--- src/rtl/yas_router_pkg.sv ---
// Shared types and constants for the router input link.
// Used by the framer and by the router's CRC checker.
package yas_router_pkg;

  typedef enum logic [1:0] {
    ST_IDLE,
    ST_HDR,
    ST_PLD,
    ST_CRC
  } state_e;

  localparam logic [7:0] CRC8_POLY = 8'h07;
  localparam logic [7:0] CRC8_INIT = 8'h00;

  localparam int HDR_ADDR_MSB = 7;
  localparam int HDR_ADDR_LSB = 6;
  localparam int HDR_LEN_MSB  = 5;
  localparam int HDR_LEN_LSB  = 0;

endpackage

--- src/rtl/yas_crc8_step.sv ---
// One-byte CRC-8 update, MSB-first, no reflection.
// Purely combinational so both ends of the link can share it.
module yas_crc8_step
  import yas_router_pkg::*;
(
  input  logic [7:0] crc_in,
  input  logic [7:0] byte_in,
  output logic [7:0] crc_out
);

  logic [7:0] c;

  always_comb begin
    c = crc_in ^ byte_in;
    for (int i = 0; i < 8; i++) begin
      if (c[7]) c = (c << 1) ^ CRC8_POLY;
      else      c = c << 1;
    end
    crc_out = c;
  end

endmodule

--- src/rtl/yas_packet_framer.sv ---
// Frames commands and payload into header/payload/CRC bytes
// on the router input link through a one-entry output register.
module yas_packet_framer
  import yas_router_pkg::*;
#(
  parameter int DATA_WIDTH = 8,
  parameter int DATA_SIZE  = 6
) (
  input  logic                  clk,
  input  logic                  rst,
  input  logic                  cmd_valid,
  input  logic [1:0]            cmd_addr,
  input  logic [DATA_SIZE-1:0]  cmd_len,
  input  logic                  cmd_crc_en,
  output logic                  cmd_ready,
  output logic                  cmd_err,
  input  logic [DATA_WIDTH-1:0] pld_data,
  input  logic                  pld_valid,
  output logic                  pld_ready,
  output logic [DATA_WIDTH-1:0] data_in,
  output logic                  data_in_req,
  input  logic                  data_in_ack,
  output logic                  pkt_done,
  output logic                  busy
);

  state_e                state_q, state_d;
  logic [DATA_SIZE-1:0]  remaining_q, remaining_d;
  logic                  crc_en_q, crc_en_d;
  logic [7:0]            crc_q, crc_d;
  logic [DATA_WIDTH-1:0] data_q, data_d;
  logic                  req_q, req_d;
  logic                  last_q, last_d;
  logic                  cmd_err_q, cmd_err_d;

  logic                  load_ok;
  logic                  cmd_acc;
  logic                  pld_acc;
  logic                  load;
  logic                  load_last;
  logic [DATA_WIDTH-1:0] load_data;
  logic [DATA_WIDTH-1:0] hdr;
  logic [7:0]            crc_src;
  logic [7:0]            crc_byte;
  logic [7:0]            crc_nxt;

  // Header and payload never update the CRC in the same cycle,
  // so one step unit is shared between IDLE and PLD.
  yas_crc8_step u_crc (
    .crc_in  (crc_src),
    .byte_in (crc_byte),
    .crc_out (crc_nxt)
  );

  always_comb begin
    hdr = '0;
    hdr[HDR_ADDR_MSB:HDR_ADDR_LSB] = cmd_addr;
    hdr[HDR_LEN_MSB:HDR_LEN_LSB]   = cmd_len;
  end

  always_comb begin
    load_ok   = !req_q || data_in_ack;
    cmd_ready = !rst && (state_q == ST_IDLE) && load_ok;
    pld_ready = !rst && (state_q == ST_PLD) && load_ok
                && (remaining_q != '0);
    cmd_acc   = cmd_valid && cmd_ready;
    pld_acc   = pld_valid && pld_ready;
    crc_src   = (state_q == ST_IDLE) ? CRC8_INIT : crc_q;
    crc_byte  = (state_q == ST_IDLE) ? hdr : pld_data;
  end

  always_comb begin
    state_d     = state_q;
    remaining_d = remaining_q;
    crc_en_d    = crc_en_q;
    crc_d       = crc_q;
    cmd_err_d   = 1'b0;
    load        = 1'b0;
    load_last   = 1'b0;
    load_data   = '0;

    unique case (state_q)
      ST_IDLE: begin
        if (cmd_acc) begin
          if (cmd_len == '0) begin
            cmd_err_d = 1'b1;
          end else begin
            load        = 1'b1;
            load_data   = hdr;
            remaining_d = cmd_len;
            crc_en_d    = cmd_crc_en;
            crc_d       = crc_nxt;
            state_d     = ST_PLD;
          end
        end
      end
      ST_PLD: begin
        if (pld_acc) begin
          load        = 1'b1;
          load_data   = pld_data;
          remaining_d = remaining_q - 1'b1;
          crc_d       = crc_nxt;
          if (remaining_q == DATA_SIZE'(1)) begin
            load_last = !crc_en_q;
            state_d   = crc_en_q ? ST_CRC : ST_IDLE;
          end
        end
      end
      ST_CRC: begin
        if (load_ok) begin
          load      = 1'b1;
          load_data = crc_q;
          load_last = 1'b1;
          state_d   = ST_IDLE;
        end
      end
      default: state_d = ST_IDLE;
    endcase
  end

  always_comb begin
    data_d = data_q;
    req_d  = req_q;
    last_d = last_q;
    if (load) begin
      data_d = load_data;
      req_d  = 1'b1;
      last_d = load_last;
    end else if (data_in_ack) begin
      req_d  = 1'b0;
    end
  end

  always_ff @(posedge clk) begin
    if (rst) begin
      state_q     <= ST_IDLE;
      remaining_q <= '0;
      crc_en_q    <= 1'b0;
      crc_q       <= CRC8_INIT;
      data_q      <= '0;
      req_q       <= 1'b0;
      last_q      <= 1'b0;
      cmd_err_q   <= 1'b0;
    end else begin
      state_q     <= state_d;
      remaining_q <= remaining_d;
      crc_en_q    <= crc_en_d;
      crc_q       <= crc_d;
      data_q      <= data_d;
      req_q       <= req_d;
      last_q      <= last_d;
      cmd_err_q   <= cmd_err_d;
    end
  end

  assign data_in     = data_q;
  assign data_in_req = req_q;
  assign cmd_err     = cmd_err_q;
  assign pkt_done    = !rst && req_q && last_q && data_in_ack;
  assign busy        = (state_q != ST_IDLE) || req_q;

endmodule

--- config.mk ---
export PLATFORM = asap7
export DESIGN_NAME = yas_packet_framer
export DESIGN_NICKNAME = d
export VERILOG_FILES = /design/src/rtl/yas_router_pkg.sv /design/src/rtl/yas_crc8_step.sv /design/src/rtl/yas_packet_framer.sv
export SDC_FILE = /design/constraint.sdc
export NUM_CORES = 1
export LEC_CHECK = 0
export BUFFER_PORTS_ARGS = -buffer_cell BUFx2_ASAP7_75t_R
export CORE_MARGIN = 1.5
export CORE_UTILIZATION = 60
export CORNER = BC
export CTS_CLUSTER_SIZE = 16
export DETAILED_ROUTE_END_ITERATION = 8
export PLACE_DENSITY = 0.93
export SLEW_MARGIN = 20
export SYNTH_ARGS = -nofsm -noshare
export SYNTH_HDL_FRONTEND = slang
export SYNTH_SLANG_ARGS = --single-unit
--- constraint.sdc ---
# times in ps, capacitances in fF
create_clock -name clk -period 320 [get_ports clk]
set_input_delay 48 -clock clk [delete_from_list [all_inputs] [get_ports clk]]
set_output_delay 48 -clock clk [all_outputs]
set_load 2 [all_outputs]
### Word-level counts from Yosys, hierarchy flattened

Index checks and enable logic that the tools add are counted.

* output and inout bits: 14
* bits of input ports: 22
* register bits: 28

* bitwise operators: 12
* reduce and logical (&&, ||, !) cells: 25
* mux-type cells: 41
* eq/ne operators: 8
* add/subtract/negate cells: 1

Operator list (number)
* two-way mux 8 bit: 9
* two-way mux 3 bit: 8
* NOT 3 bit: 8
* one-hot mux 8 bit (3 select lines): 1
* two-way mux 6 bit: 3
* one-hot mux 8 bit (2 select lines): 1
* two-way mux 2 bit: 6
* one-hot mux 6 bit (2 select lines): 1
* logical AND 1 bit: 10
* two-way mux 1 bit: 9
* inequality test 2 bit, second input constant: 4
* bitwise XOR 8 bit: 1
* == test 6 x 1 -> 1 bit, second input constant: 1
* logical NOT 6 bit: 1
* one-hot mux 2 bit (3 select lines): 1
* nonzero test 2 bit: 3
* nonzero test 6 bit: 1
* subtractor 6 x 1 -> 6 bit, second input constant: 1
* AND reduction 5 bit: 1
* == test 2 bit, second input constant: 2
* AND reduction 4 bit: 1
* logical NOT 1 bit: 3
* NOT 1 bit: 3
* one-hot mux 1 bit (3 select lines): 1
* 6 further kinds: 7

### Longest topological paths before layout

Gate-level depths: netlist of the first run.

* word-level depth: 22
* gate-level depth with buffers: 8
* mapped depth without buffers: 6

### By module

From an unflattened synthesis of the first run, not the netlist that was laid out.

* cells, all modules: 234
* area total of the unflattened synthesis: 29.116 um^2

By module, submodules not included
* yas_packet_framer: sequential area each 8.165 um^2, area an instance 25.559 um^2, instances 1, cells an instance 213
* yas_crc8_step: sequential area each 0.000 um^2, area an instance 3.558 um^2, instances 1, cells an instance 21

### Least setup slack after synthesis of the first run

OpenSTA, ideal clock, no wires.

* path type: flip-flop to flip-flop
* start: register remaining_q[0]
* end: register crc_q[6]
* clock period less this slack: 217.1 ps
* arrival: 201.9 ps
* path buffers: 3
* library setup time: 15.2 ps
* slack: 102.9 ps
* cell stages (with the launch flop): 8
* cell sequence: DFFHQNx1 > BUFx6f > AND4x2 > AOI211x1 > AOI22x1 > BUFx6f > BUFx2 > OA211x2

* longest elaborated chain between the ends: 5

RTL lines
* start: declaration: line yas_packet_framer.sv:28 `logic [DATA_SIZE-1:0] remaining_q, remaining_d;`
* start signal: assignment: line yas_packet_framer.sv:146 `remaining_q <= remaining_d;`
* nonzero test 6 bit: line yas_packet_framer.sv:65 `&& (remaining_q != '0);`
* logical AND 1 bit: line yas_packet_framer.sv:65
* logical AND 1 bit: line yas_packet_framer.sv:67 `pld_acc = pld_valid && pld_ready;`
* inequality test 2 bit (no line)
* AND reduction 4 bit (no line)
* end signal: assignment: line yas_packet_framer.sv:148 `crc_q <= crc_d;`
* end: declaration: line yas_packet_framer.sv:30 `logic [7:0] crc_q, crc_d;`

No other way between the ends.
A chain may end at the register's enable or synchronous reset.

### Final worst setup path of the first run

* start: register remaining_q[0]
* end: register data_q[1], in the netlist data_in[1]

* longest elaborated chain between the ends: 5

RTL lines
* nonzero test 6 bit *: line yas_packet_framer.sv:65
* logical AND 1 bit *: line yas_packet_framer.sv:65
* logical AND 1 bit *: line yas_packet_framer.sv:67
* two-way mux 8 bit or two-way mux 1 bit (tied branches): line yas_packet_framer.sv:98 `if (pld_acc) begin`
* one-hot mux 8 bit (3 select lines) or one-hot mux 1 bit (3 select lines) (tied branches): line yas_packet_framer.sv:82 `unique case (state_q)`
* end signal: assignment: line yas_packet_framer.sv:149 `data_q <= data_d;`
* end: declaration: line yas_packet_framer.sv:31 `logic [DATA_WIDTH-1:0] data_q, data_d;`

Mark *: on every way between the ends. The rest lies on a longest branch, timed or not.

==> metrics.md, run 1 <==
| Metric | Value |
|---|---|
| Sw Share | 32.66% |
| Drt pass-1 iters | 3 |
| PortBufs | 35 |
| Die ar. | 97.44 um2 |
| Starting Density | 61.20% |
| Post-route DRC | 0 |
| Critical Path Sink Type | register |
| Slew Viols, Final | 0 |
| Required @ worst endpoint | 349 ps |
| Reg power frac | 42.7% |
| Clock Latency Late Sink | 39 ps |
| H-Tree Depth | 1 |
| Clk slew on worst S/H paths | around 37 ps |
| Post-Synthesis Cells | 227 |
| Highest clock rate | 3718 MHz |
| Syn_area_per_cell | approximately 0.12 um2 |
| Syn nets | 249 |
| Post-CTS sizing | 0 |
| Die W | 9.871 um |
| Min-delay worst type | input pin to register |
| DRT iter0 DRCs | between 70 and 80 |
| Clock Tree Root | BUFx2 |
| Routed vias | 2099 |
| Ys flop type | DFFHQNx1 |
| Crit path launch type | register |
| Setup TNS | 0 ps |
| Period utilisation layout | 84.06% |
| PnR worst setup slack | 51.01 ps |
| Wirelength, routed | 546 um |
| GR Overflow Total | 0 |
| Crit-path cells | AND4x2, AOI211x1, AOI22x1, BUFx6f, NAND2x1, OA211x2, AOI211x1 |
| Arrival @ worst endpoint | 298 ps |
| Nets | 280 |
| Clock share of power | 15.4% |
| Cell variety after synth | 27 |
| Area added between synthesis and finish | 12.09% |
| Post-place setup slack | roughly 53 ps |
| Internal | 0.0002568 W |
| CTS Buffer Depth | 2 |
| Gr busiest metal | M2 |
| Finished Core Util | approximately two thirds |
| Most common cell after layout, fill and taps aside | BUFx2 |
| Total GRT Usage | under 10% |
| Peak VDD IR | 0.002852 V |
| Sequential cell area | 8.165 um2 |
| RePlAce Congestion | 0.4898 |
| Worst Path Buf+Inv | 1 |
| Power consumption | 0.0003813 W |
| M4 usage | 1.191% |
| Combinational power share | between 40% and 50% |
| Vias in the first global route | 1942 |
| Setup-failing EPs final | 0 |
| Worst-Margin Slew | 60.20 ps |
| Post-detailed-route count of antenna-violating nets | 0 |
| Num CTS Buffers | 3 |
| Yosys reg bits | 28 |
| CP max FO | 29 |
| Final hold vios | 0 |
| Sw power | between 0.0001 and 0.00015 W |
| Largest stage delay, worst path | 63 ps |
| Sequential cell area fraction in the yosys report | about 29% |
| Minimum clock period | roughly 270 ps |
| Maximum number of pins on one net before global-route repair | 30 |
| Filler cells | 259 |
| GRT M3 Usage | between 10% and 20% |
| Outcome | completed |
| RSZ-0062 raised after global routing | no |
| Crit Path Category | register to register |
| Async set-or-reset flop fraction in the synthesized netlist | 0% |
| Max Cap Viol | 0 |
| WL per Instance | 1.779 um |
| CP top delay family | compound AO/OA/AOI/OAI gates |
| Commonest cells after routing, fill and taps aside | BUFx2 (38), INVx1 (30), NAND2x1 (28), DFFHQNx1 (28), OA211x2 (25) |
| Core Footprint | 46.29 um2 |
| Clock sinks | 28 |
| Crit-path slowest cell | DFFHQNx1 |
| M2 usage | 15.51% |
| # rows | 25 |
| Avg Vias per Cell | 6.837 |
| R2r setup slk | 51 ps |
| Multi-input logic area | around 18 um2 |
| Synth warnings | 1 |
| Io pins | 36 |
| First-pass GRT wire length | a little under 900 um |
| CTS tree | built |
| Leakage Power | 20.48 nW |
| PwrDens | 12010 nW/um2 |
| Max-slew headroom | 81.19% |
| Clock skew | 3.807 ps |
| Die Y | 9.871 um |
| Crit path top cell by count | AOI211x1 |
| Fraction of layout cells with a size suffix above 1 | 43.97% |
| Hpwl dp | 426 um |
| Hold-fix buffers at CTS | 0 |
| Synthesized area | 28.33 um2 |
| Setup bufs post-CTS | 0 |
| Ant diodes | 0 |
## Yosys cell counts, drive strengths merged, types with 2 or more instances
cell | n | area, um2
AO21 | 16 | 1.400
OR4 | 3 | 0.3062
NAND2 | 29 | 2.595
OR3 | 5 | 0.4374
INV | 30 | 1.312
AND3 | 16 | 1.400
AOI21 | 3 | 0.3499
OR2 | 2 | 0.2041
XNOR2 | 22 | 3.528
AND2 | 6 | 0.5832
AOI211 | 8 | 1.400
OA211 | 25 | 2.916
NOR2 | 4 | 0.3499
OA222 | 2 | 0.3499
DFFHQN | 28 | 8.165
BUF | 13 | 1.283
OA21 | 10 | 1.021
## through the flow
stage                     hold slack (ps)  area [um2]  std cells
after detailed placement            40.25       31.46        303
after CTS                           26.59       31.76        307
after floorplan                     39.04       28.33        227
final                               26.47       31.76        307
after global routing                26.41       31.76        307
after global placement              40.24       31.46        303
## layer usage
layer	part of all wire, %	routed length (um)	vias up
M1	-	-	835
M2	37	203	1109
M3	48	260	135
M4	11	58	20
M5	4.2	23	0
M6	0	0	0
M7	0	0	-
## final timing paths
| check | start | to | depth (start not counted) |
|---|---|---|---|
| worst min-delay path | cmd_crc_en | crc_en_q$_SDFFE_PP0P_ | 2 |
| worst min register to register | data_in[5]$_SDFFE_PP0P_ | data_in[5]$_SDFFE_PP0P_ | 1 |
| worst max register to register | remaining_q[0]$_SDFFE_PP0P_ | data_in[1]$_SDFFE_PP0P_ | 7 |
| worst max-delay path | remaining_q[0]$_SDFFE_PP0P_ | data_in[1]$_SDFFE_PP0P_ | 7 |
## logic make-up after synthesis
| logic type | count (synthesis) | share of synthesized area (%) |
|---|---|---|
| xor+xnor | 23 | 13.02 |
| buf+inv | 43 | 9.161 |
| flops | 28 | 28.82 |
| simple gates | 67 | 21.72 |
| compound gates | 66 | 27.28 |
## layout make-up
cell class	count	area share (%)
multi-input cells	156	55.33
flip-flops and latches	28	25.71
clock buffers	3	0.6887
repair buffers	39	9.320
inverters	30	4.132
well taps	50	4.591
clock inverters	1	0.2296
## state kept, by name (all words and copies together), names as in the netlist
name,flops
remaining_q,6
last_q,1
crc_q,8
crc_en_q,1
cmd_err,1
data_in_req,1
state_q,2
data_in,8
## power groups by stage
stage,Clock (W),Combinational (W),Sequential [W]
3_3_place_gp,0,0.000157,0.000168
6_report,0.0000588,0.000160,0.000163
2_1_floorplan,0,0.000142,0.000165
5_1_grt,0.0000611,0.000165,0.000164
4_1_cts,0.0000582,0.000160,0.000163
3_5_place_dp,0,0.000159,0.000168
Note: power is estimated with default switching activity, not from simulation.
==> run 2: changes to the inputs <==
--- a/config.mk
+++ b/config.mk
@@ -7,11 +7,11 @@
 export LEC_CHECK = 0
 export BUFFER_PORTS_ARGS = -buffer_cell BUFx2_ASAP7_75t_R
 export CORE_MARGIN = 1.5
-export CORE_UTILIZATION = 60
+export CORE_UTILIZATION = 52
 export CORNER = BC
 export CTS_CLUSTER_SIZE = 16
 export DETAILED_ROUTE_END_ITERATION = 8
-export PLACE_DENSITY = 0.93
+export PLACE_DENSITY = 0.87
 export SLEW_MARGIN = 20
 export SYNTH_ARGS = -nofsm -noshare
 export SYNTH_HDL_FRONTEND = slang
==> constraint.sdc (replaced) <==
# times in ps, capacitances in fF
create_clock -name clk -period 230 [get_ports clk]
set_input_delay 34.5 -clock clk [delete_from_list [all_inputs] [get_ports clk]]
set_output_delay 34.5 -clock clk [all_outputs]
set_load 2 [all_outputs]
==> run 2 against run 1 <==
Utilization shrank 4.8 points. Sequential share of layout area shrank 0.89 points. Count of clock-buffer cells in the layout is the same. Via count grew 4.0%. Critical path depth shrank 1. Combinational power grew 49%. Clock power grew 35%. Flip-flop and latch count is the same. Highest routed layer unchanged.
==> metrics.md, run 2 (synthesized netlist as in run 1, its figures left out) <==
| Metric | Value |
|---|---|
| Outcome | completed |
| RePlAce Congestion | 0.5411 (+10%) |
| Clock share of power | 14.7% (-0.7 points) |
| GR Overflow Total | 0 (unchanged) |
| DRT iter0 DRCs | 47 (-35%) |
| Sw power | 0.0001735 W (+39%) |
| Fin cells | 320 (+4.2%) |
| WL per Instance | 1.772 um (-0.37%) |
| Min-delay worst type | input pin to register |
| First-pass GRT wire length | 936 um (+6.8%) |
| CP max FO | 21 (-28%) |
| Post-detailed-route count of antenna-violating nets | 0 (unchanged) |
| Max-slew headroom | 80.60% (-0.58 points) |
| Finished Core Util | 63.80% (-4.8 points) |
| Vias in the first global route | 2031 (+4.6%) |
| Peak VDD IR | 0.004908 V (+72%) |
| Setup TNS | 0 ps (unchanged) |
| Max Cap Viol | 0 (unchanged) |
| Commonest cells after routing, fill and taps aside | BUFx2 (38), INVx1 (30), NAND2x1 (28), DFFHQNx1 (28), OA211x2 (25) |
| Nets | 291 (+3.9%) |
| Crit path launch type | register |
| Leakage Power | 21.83 nW (+6.6%) |
| Highest clock rate | 4484 MHz |
| Io pins | 36 (unchanged) |
| Final hold vios | 0 (unchanged) |
| H-Tree Depth | 1 (unchanged) |
| Sw Share | 32.13% (-0.54 points) |
| Arrival @ worst endpoint | 189 ps (-109 ps) |
| Avg Vias per Cell | 6.819 (-0.27%) |
| PwrDens | 16410 nW/um2 (+37%) |
| Crit Path Category | register to primary output |
| CTS tree | built |
| Clock Tree Root | BUFx2 |
| Worst Path Buf+Inv | 4 (+3) |
| Num CTS Buffers | 3 (unchanged) |
| Minimum clock period | 223.0 ps |
| Fin area | 32.89 um2 (+3.6%) |
| Ant diodes | 0 (unchanged) |
| DP Cell Count | 312 (+3.0%) |
| # rows | 26 (+4.0%) |
| Required @ worst endpoint | 196 ps (-153 ps) |
| DP Area | 32.19 um2 (+2.3%) |
| PortBufs | 35 (unchanged) |
| Area added between synthesis and finish | 16.11% |
| Reg power frac | 41.3% (-1.4 points) |
| Critical Path Sink Type | primary output |
| Routed vias | 2182 (+4.0%) |
| Combinational power share | 44.0% (+2.1 points) |
| Hpwl dp | 446 um (+4.7%) |
| Clock Latency Late Sink | 41 ps (+2 ps) |
| Period utilisation layout | between 90% and 100% |
| Core Footprint | 51.55 um2 (+11%) |
| Maximum number of pins on one net before global-route repair | 29 (-3.3%) |
| Crit-path cells | BUFx6f, NAND2x1, BUFx3, OR3x1, INVx1, BUFx2 |
| CP top delay family | buffers and inverters |
| Die ar. | 107.7 um2 (+11%) |
| Wirelength, routed | 567 um (+3.8%) |
| Internal | 0.0003664 W (+43%) |
| Total GRT Usage | 6.475% (-0.23 points) |
| Slew Viols, Final | 0 (unchanged) |
| Starting Density | 54.95% (-6.2 points) |
| Die Y | 10.38 um (+5.2%) |
| Drt pass-1 iters | 3 (unchanged) |
| Setup-failing EPs final | 0 (unchanged) |
| Largest stage delay, worst path | 47 ps (-17 ps) |
| Power consumption | 0.0005399 W (+42%) |
| CTS Buffer Depth | 2 (unchanged) |
| Clk slew on worst S/H paths | 35 ps (-2 ps) |
| Fraction of layout cells with a size suffix above 1 | 46.27% (+2.3 points) |
| Worst-Margin Slew | 62.07 ps (+1.865 ps) |
| Most common cell after layout, fill and taps aside | BUFx2 |
| Crit-path slowest cell | DFFHQNx1 |
| Hold-fix buffers at CTS | 0 (unchanged) |
| RSZ-0062 raised after global routing | no |
| Clock skew | 6.136 ps (+2.328 ps) |
| Post-route DRC | 0 (unchanged) |
| Clock sinks | 28 (unchanged) |
| Die W | 10.38 um (+5.2%) |
run 2: changes by cell type in the layout (fill, tap and decap cells not counted), sizes merged:
cell and delta:
BUF +11
run 2: cell type report:
cell class	count	area (um2)
Inverter	30	1.312
Tap cell	52	1.516
Timing Repair Buffer	50	4.039
Multi-Input combinational cell	156	17.57
Sequential cell	28	8.165
Clock inverter	1	0.07290
Clock buffer	3	0.2187
Fill cell	262	18.66
run 2: power by group through the flow:
stage / clock (W) / combinational [W] / sequential [W]
3_5_place_dp: 0 / 0.000232 / 0.000229
4_1_cts: 0.0000792 / 0.000233 / 0.000223
3_3_place_gp: 0 / 0.000230 / 0.000229
2_1_floorplan: 0 / 0.000197 / 0.000229
5_1_grt: 0.0000824 / 0.000247 / 0.000224
6_report: 0.0000793 / 0.000238 / 0.000223
run 2: per-layer routing:
layer | GRT usage, % | up-vias | routed length (um)
M1 | - | 857 | -
M2 | 15.18 | 1153 | 225
M3 | 12.45 | 151 | 263
M4 | 1.294 | 21 | 51
M5 | 2.446 | 0 | 26
M6 | 0 | 0 | 0
M7 | 0 | - | 0
run 2: stage by stage:
step | hold WS (ps) | worst slack, ps
floorplan | 39.04 | 12.86
global placement | 40.35 | 15.80
detailed placement | 40.24 | 12.98
CTS | 13.72 | 1.576
global route | 12.60 | 1.749
finish | 13.76 | 6.965
run 2: repair_timing:
item / 4_1_cts / 5_1_grt
setup buffers: 0 / 4
resized for setup: 0 / 2
endpoints found under the setup margin: 0 / 1
run 2: worst paths after layout:
kind | start | endpoint | slack (ps) | cells past startpoint
setup / recovery | state_q[0]$_SDFFE_PP0P_ | cmd_ready | 7 | 6
hold / removal | cmd_crc_en | crc_en_q$_SDFFE_PP0P_ | 14 | 2
setup reg to reg | state_q[1]$_SDFFE_PP0P_ | data_in[3]$_SDFFE_PP0P_ | 12 | 6
hold reg to reg | data_in[2]$_SDFFE_PP0P_ | data_in[2]$_SDFFE_PP0P_ | 42 | 1
==> run 3: changes to the inputs <==
--- a/config.mk
+++ b/config.mk
@@ -7,11 +7,12 @@
 export LEC_CHECK = 0
 export BUFFER_PORTS_ARGS = -buffer_cell BUFx2_ASAP7_75t_R
 export CORE_MARGIN = 1.5
-export CORE_UTILIZATION = 52
+export CORE_UTILIZATION = 53
 export CORNER = BC
-export CTS_CLUSTER_SIZE = 16
+export CTS_BUF_LIST = BUFx4_ASAP7_75t_R BUFx8_ASAP7_75t_R
+export CTS_CLUSTER_SIZE = 12
 export DETAILED_ROUTE_END_ITERATION = 8
-export PLACE_DENSITY = 0.87
+export PLACE_DENSITY = 0.88
 export SLEW_MARGIN = 20
 export SYNTH_ARGS = -nofsm -noshare
 export SYNTH_HDL_FRONTEND = slang
==> run 3 against run 2 <==
Final cell count fell by 0.31%. Count of clock-buffer cells in the layout is 1 higher. Clock skew shrank 3.8 ps. Critical path type unchanged. Largest cell class unchanged.
==> metrics.md, run 3 (synthesized netlist as in run 1, its figures left out) <==
| Metric | Value |
|---|---|
| Post-route DRC | 0 (unchanged) |
| Commonest cells after routing, fill and taps aside | BUFx2 (35), INVx1 (30), NAND2x1 (28) |
| Minimum clock period | 225.6 ps (+2.606 ps) |
| Hold path depth | 2 (unchanged) |
| Max Cap Viol | 0 (unchanged) |
| PwrDens | 17210 nW/um2 (+4.8%) |
| Crit path launch type | register |
| CP max FO | 12 (-43%) |
| Critical Path Sink Type | primary output |
| Leakage Power | 21.86 nW (+0.11%) |
| Hpwl dp | 448.7 um (+0.61%) |
| Routed vias | 2128 (-2.5%) |
| Clk slew on worst S/H paths | 21 ps (-14 ps) |
| # rows | 26 (unchanged) |
| Highest clock rate | 4432 MHz (-1.2%) |
| Total GRT Usage | 6.441% (-0.034 points) |
| Internal | 0.0003957 W (+8.0%) |
| CTS Buffer Depth | 2 (unchanged) |
| Max-slew headroom | 80.55% (about the same) |
| Worst R2R End | data_in[5]$_SDFFE_PP0P_ |
| Largest stage delay, worst path | 48 ps (about the same) |
| Slew Viols, Final | 0 (unchanged) |
| Peak VDD IR | 0.004158 V (-15%) |
| Num CTS Buffers | 3 (unchanged) |
| Post-place setup slack | 12.68 ps (-0.3037 ps) |
| Crit path top cell by count | AND2x2 |
| CP startpoint | state_q[1]$_SDFFE_PP0P_ |
| DRT iter0 DRCs | 74 (+57%) |
| Arrival @ worst endpoint | 191 ps (+3 ps) |
| Fraction of layout cells with a size suffix above 1 | 46.44% (+0.17 points) |
| Crit-path slowest cell | DFFHQNx1 |
| PortBufs | 35 (unchanged) |
| Crit-path cells | BUFx6f, INVx1, BUFx3, AND2x2, AND2x2, BUFx2 |
| Combinational power share | 41.7% (-2.3 points) |
| Wirelength, routed | 566 um (-0.18%) |
| WL per Instance | 1.774 um (+0.14%) |
| Clock Latency Late Sink | 42 ps (about the same) |
| Nets | 290 (-0.34%) |
| Clock share of power | 19.1% (+4.4 points) |
| Clock skew | 2.340 ps (-3.795 ps) |
| Starting Density | 55.36% (+0.41 points) |
| R2r setup slk | 10 ps (-3 ps) |
| Io pins | 36 (unchanged) |
| PnR worst setup slack | 4.359 ps (-2.606 ps) |
| Die W | 10.31 um (-0.66%) |
| First-pass GRT wire length | 911 um (-2.7%) |
| Clock Tree Root | BUFx4 |
| Setup TNS | 0 ps (unchanged) |
| GR Overflow Total | 0 (unchanged) |
| Crit Path Category | register to primary output |
| Outcome | completed |
| Maximum number of pins on one net before global-route repair | 22 (-24%) |
| Required @ worst endpoint | 196 ps (about the same) |
| Vias in the first global route | 1957 (-3.6%) |
| CTS tree | built |
| CP endpoint | pld_ready |
| Worst Reg-to-Reg Cells | 6 (unchanged) |
| Die ar. | 106.3 um2 (-1.3%) |
| Sw Share | 30.21% (-1.9 points) |
| H-Tree Depth | 1 (unchanged) |
| Power consumption | 0.0005671 W (+5.0%) |
| Worst-Margin Slew | 62.26 ps (+0.1857 ps) |
| Core Footprint | 51.18 um2 (-0.74%) |
| Die Y | 10.31 um (-0.66%) |
| Setup-failing EPs final | 0 (unchanged) |
| Reg power frac | 39.2% (-2.1 points) |
| Period utilisation layout | 98.10% (+1.1 points) |
| Post-detailed-route count of antenna-violating nets | 0 (unchanged) |
| Reg-to-Reg Start | state_q[1]$_SDFFE_PP0P_ |
| Area added between synthesis and finish | 16.31% |
| Sw power | 0.0001713 W (-1.2%) |
| Ant diodes | 0 (unchanged) |
| Avg Vias per Cell | 6.671 (-2.2%) |
| Hold-fix buffers at CTS | 0 (unchanged) |
| RePlAce Congestion | 0.5057 (-6.5%) |
| Drt pass-1 iters | 3 (unchanged) |
| Final hold vios | 0 (unchanged) |
| Clock sinks | 28 (unchanged) |
| Min-delay worst type | input pin to register |
| Filler cells | 269 (+2.7%) |
| Most common cell after layout, fill and taps aside | BUFx2 |
[run 3: changes by cell type in the layout (fill, tap and decap cells not counted), sizes merged]
cell / change
INV: -1
[run 3: power groups by stage]
stage	clock [W]	sequential, W	combinational [W]
2_1_floorplan	0	0.000229	0.000197
3_3_place_gp	0	0.000229	0.000230
3_5_place_dp	0	0.000230	0.000232
4_1_cts	0.000107	0.000223	0.000233
5_1_grt	0.000112	0.000224	0.000246
6_report	0.000108	0.000223	0.000236
[run 3: how the worst min path moves through the flow]
stage,start,endpoint
2_1_floorplan,data_in[1]$_SDFFE_PP0P_,data_in[1]$_SDFFE_PP0P_
3_3_place_gp,data_in[2]$_SDFFE_PP0P_,data_in[2]$_SDFFE_PP0P_
3_5_place_dp,data_in[3]$_SDFFE_PP0P_,data_in[3]$_SDFFE_PP0P_
4_1_cts,cmd_crc_en,crc_en_q$_SDFFE_PP0P_
5_1_grt,cmd_crc_en,crc_en_q$_SDFFE_PP0P_
6_report,cmd_crc_en,crc_en_q$_SDFFE_PP0P_
[run 3: metrics by stage]
step           hold WS [ps]  cells  utilization, %  instance area, um2
2_1_floorplan         39.04    227               -               28.33
3_3_place_gp          40.27    313           63.08               32.28
3_5_place_dp          40.15    313           63.08               32.28
4_1_cts               12.59    317           64.02               32.76
5_1_grt               12.32    319           64.39               32.95
6_report              12.64    319           64.39               32.95
[run 3: routing by layer]
layer | global-route usage, % | up-vias | wire [um]
M5 | 2.769 | 0 | 29
M2 | 13.94 | 1090 | 201
M6 | 0 | 0 | 0
M4 | 1.265 | 28 | 60
M7 | 0 | - | 0
M3 | 13.11 | 155 | 274
M1 | - | 855 | -
[run 3: repair_timing]
action                                  CTS  global route
setup buffers                             0             2
endpoints found under the setup margin    0             3
gates resized for setup                   0             1
[run 3: final cells by class]
class	count	area, um2	share of cell area (%)
repair buffers	49	3.893	11.81
clock buffers	4	0.4811	1.460
well taps	52	1.516	4.602
flip-flops and latches	28	8.179	24.82
inverters	30	1.312	3.982
multi-input cells	156	17.57	53.32
[run 3: critical path: cells and delay by family (launching register included)]
kind,cells,cell delay (ps)
and+or+nand+nor,2,34
buffers and inverters,4,65
DFF,1,48
